`config.mk`:
```
export PLATFORM = asap7
export DESIGN_NAME = ctrl_seq
export DESIGN_NICKNAME = d
export VERILOG_FILES = /design/src/rtl/ctrl_seq_pkg.sv /design/src/rtl/ctrl_seq.sv
export SDC_FILE = /design/constraint.sdc
export NUM_CORES = 1
export LEC_CHECK = 0
export BUFFER_PORTS_ARGS = -buffer_cell BUFx2_ASAP7_75t_R
export CAP_MARGIN = 10
export CORE_ASPECT_RATIO = 1.75
export CORE_MARGIN = 2
export CORE_UTILIZATION = 50
export CORNER = TC
export DETAILED_ROUTE_END_ITERATION = 10
export HOLD_SLACK_MARGIN = 6.0
export PLACE_DENSITY = 0.72
export SETUP_SLACK_MARGIN = 50.0
export SYNTH_ARGS = -nofsm -noshare
export SYNTH_HDL_FRONTEND = slang
export SYNTH_SLANG_ARGS = --single-unit
```
`constraint.sdc`:
```
# times in ps, capacitances in fF
create_clock -name clk -period 320 [get_ports clk]
set_input_delay 0 -clock clk [delete_from_list [all_inputs] [get_ports clk]]
set_output_delay 0 -clock clk [all_outputs]
set_load 0.5 [all_outputs]
```
`src/rtl/ctrl_seq_pkg.sv`:
```
// ctrl_seq_pkg: shared types and constants for the ctrl_seq instruction sequencer.
//  - state_t     : sequencer FSM states
//  - OP_*        : 4-bit opcode encodings driven onto control_bus
//  - is_legal_op : 1 for opcodes the sequencer may issue or act on (0..8 and HALT)
package ctrl_seq_pkg;

    typedef enum logic [2:0] {
        IDLE   = 3'd0,
        FETCH  = 3'd1,
        WAIT   = 3'd2,
        DECODE = 3'd3,
        EXEC   = 3'd4,
        HALT   = 3'd5
    } state_t;

    localparam logic [3:0] OP_ADD  = 4'd0;
    localparam logic [3:0] OP_SUB  = 4'd1;
    localparam logic [3:0] OP_MUL  = 4'd2;
    localparam logic [3:0] OP_DIV  = 4'd3;
    localparam logic [3:0] OP_PUSH = 4'd4;
    localparam logic [3:0] OP_POP  = 4'd5;
    localparam logic [3:0] OP_JMP  = 4'd6;
    localparam logic [3:0] OP_JZ   = 4'd7;
    localparam logic [3:0] OP_JS   = 4'd8;
    localparam logic [3:0] OP_HALT = 4'd15;

    // Codes 4'b1001..4'b1110 are reserved and treated as illegal.
    function automatic logic is_legal_op(input logic [3:0] op);
        return (op <= OP_JS) || (op == OP_HALT);
    endfunction

endpackage

```
`src/rtl/ctrl_seq.sv`:
```
// ctrl_seq: instruction sequencer for the stack-machine execute unit.
//  Fetches the instruction at pc from a synchronous ROM, decodes it onto
//  control_bus/addr_const, holds en until fin_sig, and repeats until HALT.
// Optional feature macro: CTRL_SEQ_WDT_EN (EXEC watchdog of WDT_CYC cycles).
// Ports:
//  clk, rstn            clock (rising edge), asynchronous active-low reset
//  start                1-cycle pulse, starts execution from IDLE/HALT
//  pc                   program counter supplied by the execute unit
//  imem_addr/imem_r_en  ROM address and read strobe (data valid one cycle later)
//  imem_data            {opcode[3:0], operand[DATA_LEN-1:0]}
//  en/control_bus/addr_const  execute handshake towards the execute unit
//  fin_sig              execute unit finished the current instruction
//  busy/done/err        status: running, halted, sticky error
//  inst_cnt             retired instruction count, saturating
module ctrl_seq
    import ctrl_seq_pkg::*;
#(
    parameter int DATA_LEN = 8,
    parameter int INST_CAP = 20,
    parameter int WDT_CYC  = 64,
    localparam int PC_W    = $clog2(INST_CAP) + 1
) (
    input  logic                  clk,
    input  logic                  rstn,
    input  logic                  start,
    input  logic [PC_W-1:0]       pc,
    output logic [PC_W-1:0]       imem_addr,
    output logic                  imem_r_en,
    input  logic [DATA_LEN+3:0]   imem_data,
    output logic                  en,
    output logic [3:0]            control_bus,
    output logic [DATA_LEN-1:0]   addr_const,
    input  logic                  fin_sig,
    output logic                  busy,
    output logic                  done,
    output logic                  err,
    output logic [15:0]           inst_cnt
);

    localparam logic [PC_W-1:0] PC_LIMIT = PC_W'(INST_CAP);

    if (INST_CAP < 1 || WDT_CYC < 1) begin : g_bad_cfg
        $error("ctrl_seq: INST_CAP and WDT_CYC must be at least 1");
    end

    state_t                state_r, state_s;
    logic [PC_W-1:0]       imem_addr_r, imem_addr_s;
    logic                  imem_r_en_r, imem_r_en_s;
    logic                  en_r, en_s;
    logic [3:0]            cb_r, cb_s;
    logic [DATA_LEN-1:0]   ac_r, ac_s;
    logic                  busy_r, busy_s;
    logic                  done_r, done_s;
    logic                  err_r, err_s;
    logic [15:0]           cnt_r, cnt_s;
    logic [3:0]            op_s;

`ifdef CTRL_SEQ_WDT_EN
    localparam int            WDT_W    = $clog2(WDT_CYC + 1);
    localparam logic [WDT_W-1:0] WDT_LAST = WDT_W'(WDT_CYC - 1);
    logic [WDT_W-1:0]         wdt_r, wdt_s;
`endif

    assign op_s = imem_data[DATA_LEN +: 4];

    // FSM state register.
    always_ff @(posedge clk or negedge rstn) begin
        if (!rstn) begin
            state_r <= IDLE;
        end else begin
            state_r <= state_s;
        end
    end

    // Next-state and next-output logic; every output is registered below.
    always_comb begin
        state_s     = state_r;
        imem_addr_s = imem_addr_r;
        imem_r_en_s = 1'b0;
        en_s        = 1'b0;
        cb_s        = cb_r;
        ac_s        = ac_r;
        err_s       = err_r;
        cnt_s       = cnt_r;
`ifdef CTRL_SEQ_WDT_EN
        wdt_s       = wdt_r;
`endif
        case (state_r)
            IDLE: begin
                if (start) begin
                    state_s = FETCH;
                end else begin
                    state_s = IDLE;
                end
            end
            FETCH: begin
                // An out-of-range pc halts without touching the ROM.
                if (pc >= PC_LIMIT) begin
                    state_s = HALT;
                    err_s   = 1'b1;
                end else begin
                    imem_addr_s = pc;
                    imem_r_en_s = 1'b1;
                    state_s     = WAIT;
                end
            end
            WAIT: begin
                state_s = DECODE;
            end
            DECODE: begin
                if (op_s == OP_HALT) begin
                    state_s = HALT;
                end else if (!is_legal_op(op_s)) begin
                    state_s = HALT;
                    err_s   = 1'b1;
                end else begin
                    cb_s    = op_s;
                    ac_s    = imem_data[DATA_LEN-1:0];
                    en_s    = 1'b1;
                    state_s = EXEC;
`ifdef CTRL_SEQ_WDT_EN
                    wdt_s   = '0;
`endif
                end
            end
            EXEC: begin
                if (fin_sig) begin
                    en_s    = 1'b0;
                    cnt_s   = (cnt_r == 16'hFFFF) ? cnt_r : cnt_r + 16'd1;
                    state_s = FETCH;
                end
`ifdef CTRL_SEQ_WDT_EN
                else if (wdt_r == WDT_LAST) begin
                    en_s    = 1'b0;
                    err_s   = 1'b1;
                    state_s = HALT;
                end
`endif
                else begin
                    en_s    = 1'b1;
                    state_s = EXEC;
`ifdef CTRL_SEQ_WDT_EN
                    wdt_s   = wdt_r + 1'b1;
`endif
                end
            end
            HALT: begin
                if (start) begin
                    state_s = FETCH;
                    err_s   = 1'b0;
                    cnt_s   = 16'd0;
                end else begin
                    state_s = HALT;
                end
            end
            default: begin
                state_s = IDLE;
            end
        endcase

        // Status flags follow the state being entered so they line up with it.
        busy_s = (state_s == FETCH) || (state_s == WAIT) ||
                 (state_s == DECODE) || (state_s == EXEC);
        done_s = (state_s == HALT);
    end

    // Registered outputs and datapath.
    always_ff @(posedge clk or negedge rstn) begin
        if (!rstn) begin
            imem_addr_r <= '0;
            imem_r_en_r <= 1'b0;
            en_r        <= 1'b0;
            cb_r        <= 4'b0000;
            ac_r        <= '0;
            busy_r      <= 1'b0;
            done_r      <= 1'b0;
            err_r       <= 1'b0;
            cnt_r       <= 16'd0;
        end else begin
            imem_addr_r <= imem_addr_s;
            imem_r_en_r <= imem_r_en_s;
            en_r        <= en_s;
            cb_r        <= cb_s;
            ac_r        <= ac_s;
            busy_r      <= busy_s;
            done_r      <= done_s;
            err_r       <= err_s;
            cnt_r       <= cnt_s;
        end
    end

`ifdef CTRL_SEQ_WDT_EN
    // Watchdog counter: EXEC cycles elapsed for the current instruction.
    always_ff @(posedge clk or negedge rstn) begin
        if (!rstn) begin
            wdt_r <= '0;
        end else begin
            wdt_r <= wdt_s;
        end
    end
`endif

    assign imem_addr   = imem_addr_r;
    assign imem_r_en   = imem_r_en_r;
    assign en          = en_r;
    assign control_bus = cb_r;
    assign addr_const  = ac_r;
    assign busy        = busy_r;
    assign done        = done_r;
    assign err         = err_r;
    assign inst_cnt    = cnt_r;

endmodule

```
; After elaboration in Yosys (flattened, before gate mapping)
; Index checks and enable logic that the tools add are counted.
[totals]
reg_bits = 42
in_bits = 22
elab_cells = 66
[op_classes]
add_sub_neg = 1
n_lt_le_gt_ge = 2
n_eq_ne = 18
n_mux = 22
n_bitwise = 2
n_reduce_logical = 11
[ops]
columns = cell, n
row1 = $mux 16, 3
row2 = $pmux 16 s2, 1
row3 = $pmux 3 s6, 1
row4 = $add 16x1->16 const B, 1
row5 = $eq 16x16->1 const B, 1
row6 = $eq 3x2->1 const B, 4
row7 = $eq 3x3->1 const B, 4
row8 = $mux 1, 12
row9 = $ne 2x2->1 const B, 6
row10 = $mux 3, 3
row11 = $eq 3x1->1 const B, 2
row12 = $ge 6x5->1 const B, 1
row13 = $reduce_and 5->1, 1
row14 = $eq 4x4->1 const B, 1
row15 = $le 4x4->1 const B, 1
row16 = $logic_or 1x1->1, 4
row17 = $reduce_and 4->1, 1
row18 = $logic_not 3->1, 1
row19 = $pmux 1 s3, 1
row20 = $reduce_and 3->1, 1
row21 = $reduce_bool 3->1, 1
row22 = $not 1->1, 2
row23 = $pmux 1 s2, 1
row24 = $reduce_and 2->1, 1
row25 = $reduce_bool 2->1, 1

; Logic depth before layout (Yosys ltp)
; Gate-level depths: netlist of the first run.
[logic_depth]
ltp_word = 9
depth_mapped = 8
ltp_nobuf = 5

; Worst setup path before layout of the first run
; OpenSTA, ideal clock, no wires.
[synth_timing]
kind = reg2reg
from = register cnt_r[1] (netlist: inst_cnt[1])
to = register cnt_r[10] (netlist: inst_cnt[10])
setup_time_ps = 27.9
arrival_time_ps = 284.9
required_time_ps = 292.1
setup_slack_ps = 7.2
path_stages_with_launch = 8
path_buffers = 2
cell_sequence = DFFASRHQNx1 -> OR4x1 -> BUFx6f -> OR2x6 -> OR3x2 -> BUFx6f -> OA211x2 -> OAI22x1
[synth_via]
elab_chain_len = 4
elab_cells_between_ends = 7
cone_classes = add/sub: 1 / eq/ne: 2 / mux: 3 / reduce/logical: 1
[synth_rtl]
columns = element, line_no
row1 = "start, declared", ctrl_seq.sv:55  ; logic [15:0] cnt_r, cnt_s;
row2 = "start signal, assigned", ctrl_seq.sv:188  ; cnt_r <= cnt_s;
row3 = $add 16x1->16, ctrl_seq.sv:129  ; cnt_s = (cnt_r == 16'hFFFF) ? cnt_r : cnt_r + 16'd1;
row4 = $mux 16, ctrl_seq.sv:129
row5 = $mux 16, ctrl_seq.sv:127  ; if (fin_sig) begin
row6 = $pmux 16 s2, ctrl_seq.sv:88  ; case (state_r)
; Several ways; a longest one is shown, not always the timed one. The select of a mux whose other input is x is not followed.
; A chain may end at the register's enable or synchronous reset.

; Worst setup path after layout of the first run
[layout_timing]
from = register cnt_r[7] (netlist: inst_cnt[7])
to = register cnt_r[10] (netlist: inst_cnt[10])
; The elaborated chain is that of the path after synthesis.

==> metrics.csv, run 1 <==
stage,metric,value,unit
run_status,status,"finished, final reports clean",
routing,routed wl M4,88,microns
die,I/O pin total,61,
finish,P&R area growth vs syn,45.0,%
sta,Worst Skew,5.93,ps
sta,setup TNS,0,ps
setup_path,worst path required time,360,ps
logic_synthesis,Seq cells post-synth,42,
routing,Detailed Route Iter0 Violations,77,
routing,M2 WL,244,microns
sta,Slew Limit Fails,0,
place,DP HPWL,589,microns
routing,vias,2908,
place,Placer Congestion,0.551,
logic_synthesis,yosys warns,1,
routing,Avg WL per Cell,1.69,microns
die,Die W,10.2,microns
logic_synthesis,post-synthesis sequential area ratio,46.7,%
cts,Num CTS Buffers,5,
finish,ant diodes,0,
grt,first-pass GRT wire length,1370,microns
setup_path,startpoint types,register,
sta,RSZ-0062 raised after global routing,yes,
finish,fin nets,455,
routing,Post-DRT Antenna Nets,0,
cts,CTS Buffer Depth,2,
finish,layout cell share with drive strength beyond 1,48.4,%
setup_path,worst-path maximum fanout,8,
routing,DR WL M3,500,microns
power,LEAKAGE,36.4,nW
logic_synthesis,"Cell Area, Synth",34.1,sq um
grt,total global-route track usage,6.96,%
power,pwr dens,16100,mW/mm^2
grt,GRT overflow,0,
routing,1st-pass router iterations,4,
power,Peak supply drop,3.89,mV
flow_run,max-cap violations,0,
grt,largest net degree at the start of global routing,43,
sta,Hold Fails Final Rpt,0,
logic_synthesis,Avg Inst Size Synth,0.138,sq um
die,die area,153,sq um
worst_hold_path,worst min-delay path category,input port to asynchronous set/reset pin,
die,Starting Density,52.6,%
die,row cnt,39,
logic_synthesis,synth unique cells,33,
setup_path,Critical Path End Type,register,
die,area of the core,64.8,sq um
routing,residual DRC count,0,
cts,CTS sink cnt,42,
cts,Worst-Skew Late Latency,56,ps
logic_synthesis,Yosys top cell area share,46.7,%
grt,vias in the first global route,2850,
sta,Worst-Margin Slew,186,ps
cts,clk root buf,BUFx2,
place,pre-CTS WS,22.3,ps
place,Port Buf Inserts,60,
die,Die H,14.9,microns
sta,Max Clock Freq,3.54,GHz
sta,final setup violating endpoints,0,
routing,final WL,867,microns
logic_synthesis,Cells after Synth,247,
setup_path,Setup CP Type,register to register,
sta,Tmin final,283,ps
logic_synthesis,Synth area leader,DFFASRHQNx1,
setup_path,Critical Path AT,323,ps
cts,H-tree Lvls,2,
sta,worst hold slack,2.91,ps
sta,max_slew headroom,42.0,%
cts,clock slew at reported path FFs,38,ps
sta,final worst-path setup slack,37.4,ps
cts,TritonCTS clock tree,done,
routing,vias per cell,5.68,
logic_synthesis,synth top area cells,"DFFASRHQNx1 47%, INVx1 6.2%, NAND2x1 5.9%",
sta,crit share post-route,88.3,%
## timing repair
action                                  in CTS  in global routing
hold endpoints to repair                    67                  9
setup buffers                                4                  1
gates resized for setup                      5                  5
cloned                                       1                  0
endpoints found under the setup margin      15                 21
pin swaps                                    3                  8
hold buffers                                58                  9
## per-stage QoR
step | cells | power [mW] | util [%] | cell area (sq um)
after floorplan | 288 | 0.545 | - | 35.9
after global placement | 431 | 0.671 | 66.1 | 42.9
after detailed placement | 431 | 0.675 | 66.1 | 42.9
after CTS | 502 | 0.791 | 74.8 | 48.5
after global routing | 512 | 0.832 | 76.2 | 49.4
final | 512 | 0.796 | 76.2 | 49.4
## worst paths after layout
kind | startpoint | slack, ps | endpoint | depth (start not counted)
setup / recovery | inst_cnt[7] | 37 | inst_cnt[10] | 5
hold / removal | rstn | 3 | inst_cnt[13] | 3
setup reg to reg | inst_cnt[7] | 37 | inst_cnt[10] | 5
hold reg to reg | imem_addr[5] | 58 | imem_addr[5] | 1
max in group asynchronous | rstn | 275 | addr_const[6] | 3
min in group clk | pc[2] | 10 | imem_addr[2] | 5
## report_power, final
group	switching (mW)	internal (mW)	total (mW)
Combinational	0.205	0.217	0.422
Sequential	0.0419	0.240	0.282
Clock	0.0515	0.0409	0.0923
Total	0.298	0.498	0.796
## cell type report
cell class                 instances  area (sq um)
sequential                        42          15.9
fill                             341          15.4
multi-input combinational        142          14.9
timing repair buffer             150          11.4
clock inverter                     1        0.0875
clock buffer                       7         0.744
tap                               78          2.27
tie                               42          1.84
inverter                          50          2.22
## cell usage in the layout (no fill, tap or decap), types with 2 or more instances in the layout
cell type | Yosys | routed
OAI21x1 | 4 | 4
NOR2x1 | 8 | 7
AND3x1 | 7 | 6
INVx2 | 2 | 2
NAND2x1 | 23 | 23
AND2x2 | 11 | 10
OA211x2 | 12 | 12
OR4x1 | 9 | 9
OR3x1 | 9 | 8
BUFx2 | 7 | 132
OA21x2 | 13 | 13
OR3x2 | 1 | 3
OAI22x1 | 11 | 11
AO32x1 | 2 | 2
NOR3x1 | 2 | 2
INVx1 | 48 | 48
TIEHIx1 | 1 | 42
BUFx6f | 3 | 2
OR2x2 | 5 | 5
BUFx3 | 2 | 20
AO21x1 | 10 | 10
DFFASRHQNx1 | 42 | 42
AND4x1 | 3 | 3
AOI21x1 | 3 | 3
## synth_stat cells, drive strengths merged
cell type  number
OAI22          11
NOR3            2
AO32            2
NAND2          23
NOR2            8
TIEHI           1
AOI21           3
AOI22           1
AND4            3
OA21           13
AND3            7
OAI21           4
OR4            10
INV            50
DFFASRHQN      42
OA211          12
OR3            10
AOI211          1
AND2           11
OR2             6
AO21           10
OA31            1
NAND3           1
BUF            13
OR5             2
## worst max-delay path, cell delays in order (launching register included)
cell and delay [ps]:
DFFASRHQNx1 67, OR4x1 45, OR4x1 46, OR3x2 51, OA211x2 44, OAI22x1 13
## cell families (layout without fill, tap and decap cells)
kind of cell    after synthesis  count (layout)  synth area share (%)
simple gates                 83              84                  23.1
flops                        42              42                  46.7
compound gates               58              58                  19.9
other cells                   1              42                 0.128
buf+inv                      63             208                  10.1
## registers in the layout (all words and copies together) (netlist names)
name and cells:
inst_cnt 16, addr_const 8, imem_addr 6, control_bus 4, state_r 3, busy 1, done 1, en 1
err 1, imem_r_en 1
## routing by layer
metal	GRT usage, %	part of all wire [%]
M3	16.1	58
M7	0	0
M6	0	0
M4	2.76	10
M5	2.55	3.8
M2	12.1	28
Note: power is estimated with default switching activity, not from simulation.
==> inputs of run 2 (changes only) <==
--- a/config.mk
+++ b/config.mk
@@ -14,7 +14,7 @@
 export DETAILED_ROUTE_END_ITERATION = 10
 export HOLD_SLACK_MARGIN = 6.0
 export PLACE_DENSITY = 0.72
-export SETUP_SLACK_MARGIN = 50.0
+export SETUP_SLACK_MARGIN = 40.0
 export SYNTH_ARGS = -nofsm -noshare
 export SYNTH_HDL_FRONTEND = slang
 export SYNTH_SLANG_ARGS = --single-unit
==> run 2 against run 1 <==
Compared with the run above: die area did not move; register-to-register slack barely moved; largest cell class unchanged; worst hold slack improved by 0.94 ps.
==> metrics.csv, run 2 (synthesized netlist as in run 1, its figures left out) <==
stage,metric,value,unit
setup_path,Critical Path End Type,register,
grt,GRT overflow,0,
routing,Detailed Route Iter0 Violations,61,
power,Tot Pwr,815,uW
sta,Worst Skew,6.12,ps
place,Post-Place Cells,431,
routing,final WL,874,microns
routing,1st-pass router iterations,4,
routing,Avg WL per Cell,1.71,microns
cts,CTS sink cnt,42,
die,I/O pin total,61,
sta,Max Clock Freq,3.55,GHz
run_status,status,"finished, final reports clean",
die,row cnt,39,
cts,CTS Buffer Depth,2,
sta,Slew Limit Fails,0,
grt,first-pass GRT wire length,1360,microns
cts,clk root buf,BUFx2,
finish,most frequent cells in the layout,"132 x BUFx2, 48 x INVx1, 42 x DFFASRHQNx1, 42 x TIEHIx1, 23 x NAND2x1",
setup_path,Setup CP Type,register to register,
finish,fin nets,454,
cts,Worst-Skew Late Latency,57,ps
routing,M2 WL,252,microns
routing,DR WL M3,516,microns
die,Starting Density,52.6,%
grt,total global-route track usage,6.91,%
finish,"most common cell after layout, fill and taps aside",BUFx2,
setup_path,startpoint types,register,
routing,Post-DRT Antenna Nets,0,
cts,TritonCTS clock tree,done,
power,pwr dens,16500,mW/mm^2
finish,max reg flops,16,
routing,vias per cell,5.74,
setup_path,worst-path maximum fanout,8,
routing,residual DRC count,0,
sta,crit share post-route,88.1,%
finish,Sequential cell area,15.9,sq um
sta,Worst-Margin Slew,185,ps
cts,H-tree Lvls,2,
place,Placer Congestion,0.551,
finish,layout cell share with drive strength beyond 1,47.8,%
die,area of the core,64.8,sq um
sta,Tmin final,282,ps
sta,setup TNS,0,ps
finish,final std cells w/o fill,511,
setup_path,Critical Path AT,322,ps
place,DP HPWL,589,microns
setup_path,worst path required time,360,ps
die,Die H,14.9,microns
cts,Num CTS Buffers,5,
finish,ant diodes,0,
grt,largest net degree at the start of global routing,43,
cts,clock slew at reported path FFs,38,ps
sta,max_slew headroom,42.2,%
flow_run,max-cap violations,0,
finish,P&R area growth vs syn,44.6,%
power,LEAKAGE,36.4,nW
routing,vias,2931,
place,Port Buf Inserts,60,
die,Die W,10.2,microns
routing,routed wl M4,73,microns
finish,Fillers,344,
power,Peak supply drop,3.92,mV
routing,top sig layer,M5,
grt,vias in the first global route,2853,
finish,multi-input logic area,14.8,sq um
sta,final setup violating endpoints,0,
sta,Hold Fails Final Rpt,0,
worst_hold_path,worst min-delay path category,input port to asynchronous set/reset pin,
sta,RSZ-0062 raised after global routing,yes,
die,die area,153,sq um
[run 2: layout make-up]
class / count / share of cell area [%]
multi-input combinational: 142 / 30.1
sequential: 42 / 32.3
tap: 78 / 4.62
timing repair buffer: 149 / 23.1
tie: 42 / 3.73
clock inverter: 1 / 0.178
clock buffer: 7 / 1.51
inverter: 50 / 4.50
[run 2: path summary, 6_finish.rpt]
path / slack, ps / from / depth (start not counted) / end
max: 38 / inst_cnt[7] / 5 / inst_cnt[6]
min: 4 / rstn / 3 / inst_cnt[13]
max reg2reg: 38 / inst_cnt[7] / 5 / inst_cnt[6]
min reg2reg: 59 / imem_addr[5] / 1 / imem_addr[5]
max in group asynchronous: 273 / rstn / 3 / addr_const[6]
min in group clk: 10 / pc[4] / 5 / imem_addr[4]
[run 2: report_power, final]
part,switching [mW],internal [mW],leakage (nW)
clock network,0.0515,0.0409,0.989
logic,0.212,0.229,28.1
registers,0.0426,0.240,7.24
[run 2: repair_timing]
item,CTS,global route
gates resized for setup,1,8
endpoints found under the hold margin,67,9
cloned,1,0
hold buffers,58,9
setup endpoints to repair,15,23
pin swaps,3,5
setup buffers,3,1
[run 2: critical path: stages (launching register included)]
cell,delay [ps]
DFFASRHQNx1,67
OR4x1,45
OR4x1,46
OR3x2,51
OA211x2,44
OAI22x1,13
[run 2: metal layers]
metal,track usage (%),up-vias
M1,-,1146
M2,11.9,1573
M3,16.1,165
M4,2.70,47
M5,2.55,0
M6,0,0
M7,0,-
[run 2: metrics by stage]
step           worst slack, ps  hold WS [ps]  cell area (sq um)  util, %
5_1_grt                   29.3          5.92               49.3     76.0
3_3_place_gp              25.0          24.3               42.9     66.1
6_report                  38.1          3.85               49.3     76.0
2_1_floorplan             7.24         -21.2               35.9        -
3_5_place_dp              22.3          24.7               42.9     66.1
4_1_cts                   36.9          6.03               48.3     74.5
==> inputs of run 3 (changes only) <==
--- a/config.mk
+++ b/config.mk
@@ -5,15 +5,15 @@
 export SDC_FILE = /design/constraint.sdc
 export NUM_CORES = 1
 export LEC_CHECK = 0
-export BUFFER_PORTS_ARGS = -buffer_cell BUFx2_ASAP7_75t_R
+export BUFFER_PORTS_ARGS = -buffer_cell BUFx4_ASAP7_75t_R
 export CAP_MARGIN = 10
 export CORE_ASPECT_RATIO = 1.75
 export CORE_MARGIN = 2
-export CORE_UTILIZATION = 50
+export CORE_UTILIZATION = 55
 export CORNER = TC
 export DETAILED_ROUTE_END_ITERATION = 10
 export HOLD_SLACK_MARGIN = 6.0
-export PLACE_DENSITY = 0.72
+export PLACE_DENSITY = 0.78
 export SETUP_SLACK_MARGIN = 40.0
 export SYNTH_ARGS = -nofsm -noshare
 export SYNTH_HDL_FRONTEND = slang
==> run 3 against run 2 <==
Compared with the run above: combinational power grew 3%; clock-buffer cell count shrank 1; via count increased by 0.24%.
==> metrics.csv, run 3 (synthesized netlist as in run 1, its figures left out) <==
stage,metric,value,unit
run_status,status,"finished, final reports clean",
setup_path,Critical Path End Type,register,
setup_path,"most used cell, CP",OR4x1,
power,Peak supply drop,9.11,mV
finish,most frequent cells in the layout,"62 x BUFx2, 60 x BUFx4, 48 x INVx1, 42 x DFFASRHQNx1, 42 x TIEHIx1",
power,Switching Share,37.0,%
sta,final setup violating endpoints,0,
grt,largest net degree at the start of global routing,43,
power,pwr dens,16500,mW/mm^2
cts,CTS Buffer Depth,2,
routing,Avg WL per Cell,1.76,microns
finish,P&R area growth vs syn,46.7,%
setup_path,startpoint types,register,
power,NetSw,305,uW
sta,RSZ-0062 raised after global routing,yes,
power,Clock Power Share,10.4,%
grt,vias in the first global route,2846,
cts,Num CTS Buffers,5,
setup_path,worst path required time,359,ps
routing,Detailed Route Iter0 Violations,92,
setup_path,Critical Path AT,325,ps
routing,Post-DRT Antenna Nets,0,
place,DP HPWL,597,microns
finish,"most common cell after layout, fill and taps aside",BUFx2,
setup_path,crit path cell chain,"OR4x1, OR4x1, OR3x2, OA211x2, OAI22x1",
sta,setup TNS,0,ps
routing,final WL,874,microns
setup_path,worst-path maximum fanout,8,
sta,worst hold slack,13.0,ps
die,row cnt,37,
routing,residual DRC count,0,
setup_path,Worst path max stage delay,69,ps
routing,vias per cell,5.91,
power,Comb pwr share,55.1,%
finish,fin nets,444,
power,LEAKAGE,38.5,nW
finish,ant diodes,0,
sta,crit share post-route,89.4,%
sta,Worst-Margin Slew,188,ps
place,Placer Congestion,0.527,
die,Starting Density,57.9,%
cts,TritonCTS clock tree,done,
power,Pint,519,uW
die,Die W,9.95,microns
grt,first-pass GRT wire length,1410,microns
sta,Slew Limit Fails,0,
cts,clk root buf,BUFx2,
finish,Fillers,265,
setup_path,Setup CP Type,register to register,
routing,vias,2938,
sta,Worst Skew,6.55,ps
grt,GRT overflow,0,
finish,max reg flops,16,
cts,CTS sink cnt,42,
sta,Hold Fails Final Rpt,0,
routing,1st-pass router iterations,4,
cts,Worst-Skew Late Latency,58,ps
sta,Tmin final,286,ps
place,Port Buf Inserts,60,
die,Die H,14.4,microns
grt,total global-route track usage,7.65,%
die,die area,143,sq um
flow_run,max-cap violations,0,
worst_hold_path,worst min-delay path category,input port to register,
sta,max_slew headroom,41.3,%
power,Reg power frac,34.5,%
die,I/O pin total,61,
die,area of the core,58.8,sq um
cts,H-tree Lvls,2,
sta,Max Clock Freq,3.50,GHz
cts,clock slew at reported path FFs,42,ps
finish,layout cell share with drive strength beyond 1,46.6,%
setup_path,"Slowest-stage cell, CP",DFFASRHQNx1,
[run 3: cell type report]
type,count,area [sq um],share of cell area [%]
multi-input combinational,142,14.8,29.7
tie,42,1.84,3.67
tap,74,2.16,4.32
sequential,42,15.9,31.8
clock inverter,2,0.204,0.408
timing repair buffer,139,12.3,24.6
inverter,50,2.22,4.43
clock buffer,6,0.539,1.08
[run 3: power groups by stage]
stage	combinational (mW)	clock, mW	sequential, mW
2_1_floorplan	0.253	0	0.293
6_report	0.454	0.0860	0.284
3_5_place_dp	0.424	0	0.291
3_3_place_gp	0.419	0	0.290
4_1_cts	0.442	0.0868	0.284
5_1_grt	0.479	0.0918	0.288
[run 3: metrics by stage]
step / std cells / total power [mW] / instance area [sq um] / util (%) / worst slack (ps)
final: 497 / 0.824 / 50.0 / 85.0 / 34.0
after global routing: 497 / 0.859 / 50.0 / 85.0 / 29.2
after CTS: 492 / 0.813 / 49.5 / 84.2 / 37.4
after detailed placement: 425 / 0.715 / 44.4 / 75.5 / 15.8
after global placement: 425 / 0.709 / 44.4 / 75.5 / 18.4
after floorplan: 288 / 0.545 / 35.9 / - / 7.24
[run 3: metal layers]
layer | global-route usage [%] | vias to the layer above | wire length [microns]
M1 | - | 1126 | -
M2 | 12.8 | 1557 | 236
M3 | 18.0 | 204 | 506
M4 | 3.16 | 51 | 89
M5 | 2.76 | 0 | 42
M6 | 0 | 0 | 0
M7 | 0 | - | 0
[run 3: final timing paths]
path | end | slack (ps) | start | cells past startpoint
worst max register to register | inst_cnt[1] | 34 | inst_cnt[10] | 5
min in group asynchronous | inst_cnt[0] | 19 | rstn | 4
worst max-delay path | inst_cnt[1] | 34 | inst_cnt[10] | 5
worst min-delay path | control_bus[3] | 13 | imem_data[11] | 6
worst min register to register | imem_addr[5] | 58 | imem_addr[5] | 1
max in group asynchronous | inst_cnt[9] | 253 | rstn | 4
[run 3: worst max-delay path: cells and delay by family, from the launching register on]
family / cells / cell delay (ps)
AOI/OAI and AO/OA: 2 / 58
DFF: 1 / 69
and+or+nand+nor: 3 / 139
[run 3: timing repair]
action | CTS | global route
gates resized for setup | 2 | 2
endpoints found under the hold margin | 66 | 2
endpoints found under the setup margin | 15 | 24
cloned | 1 | 0
pin swaps | 6 | 4
hold buffers | 55 | 2
setup buffers | 3 | 3
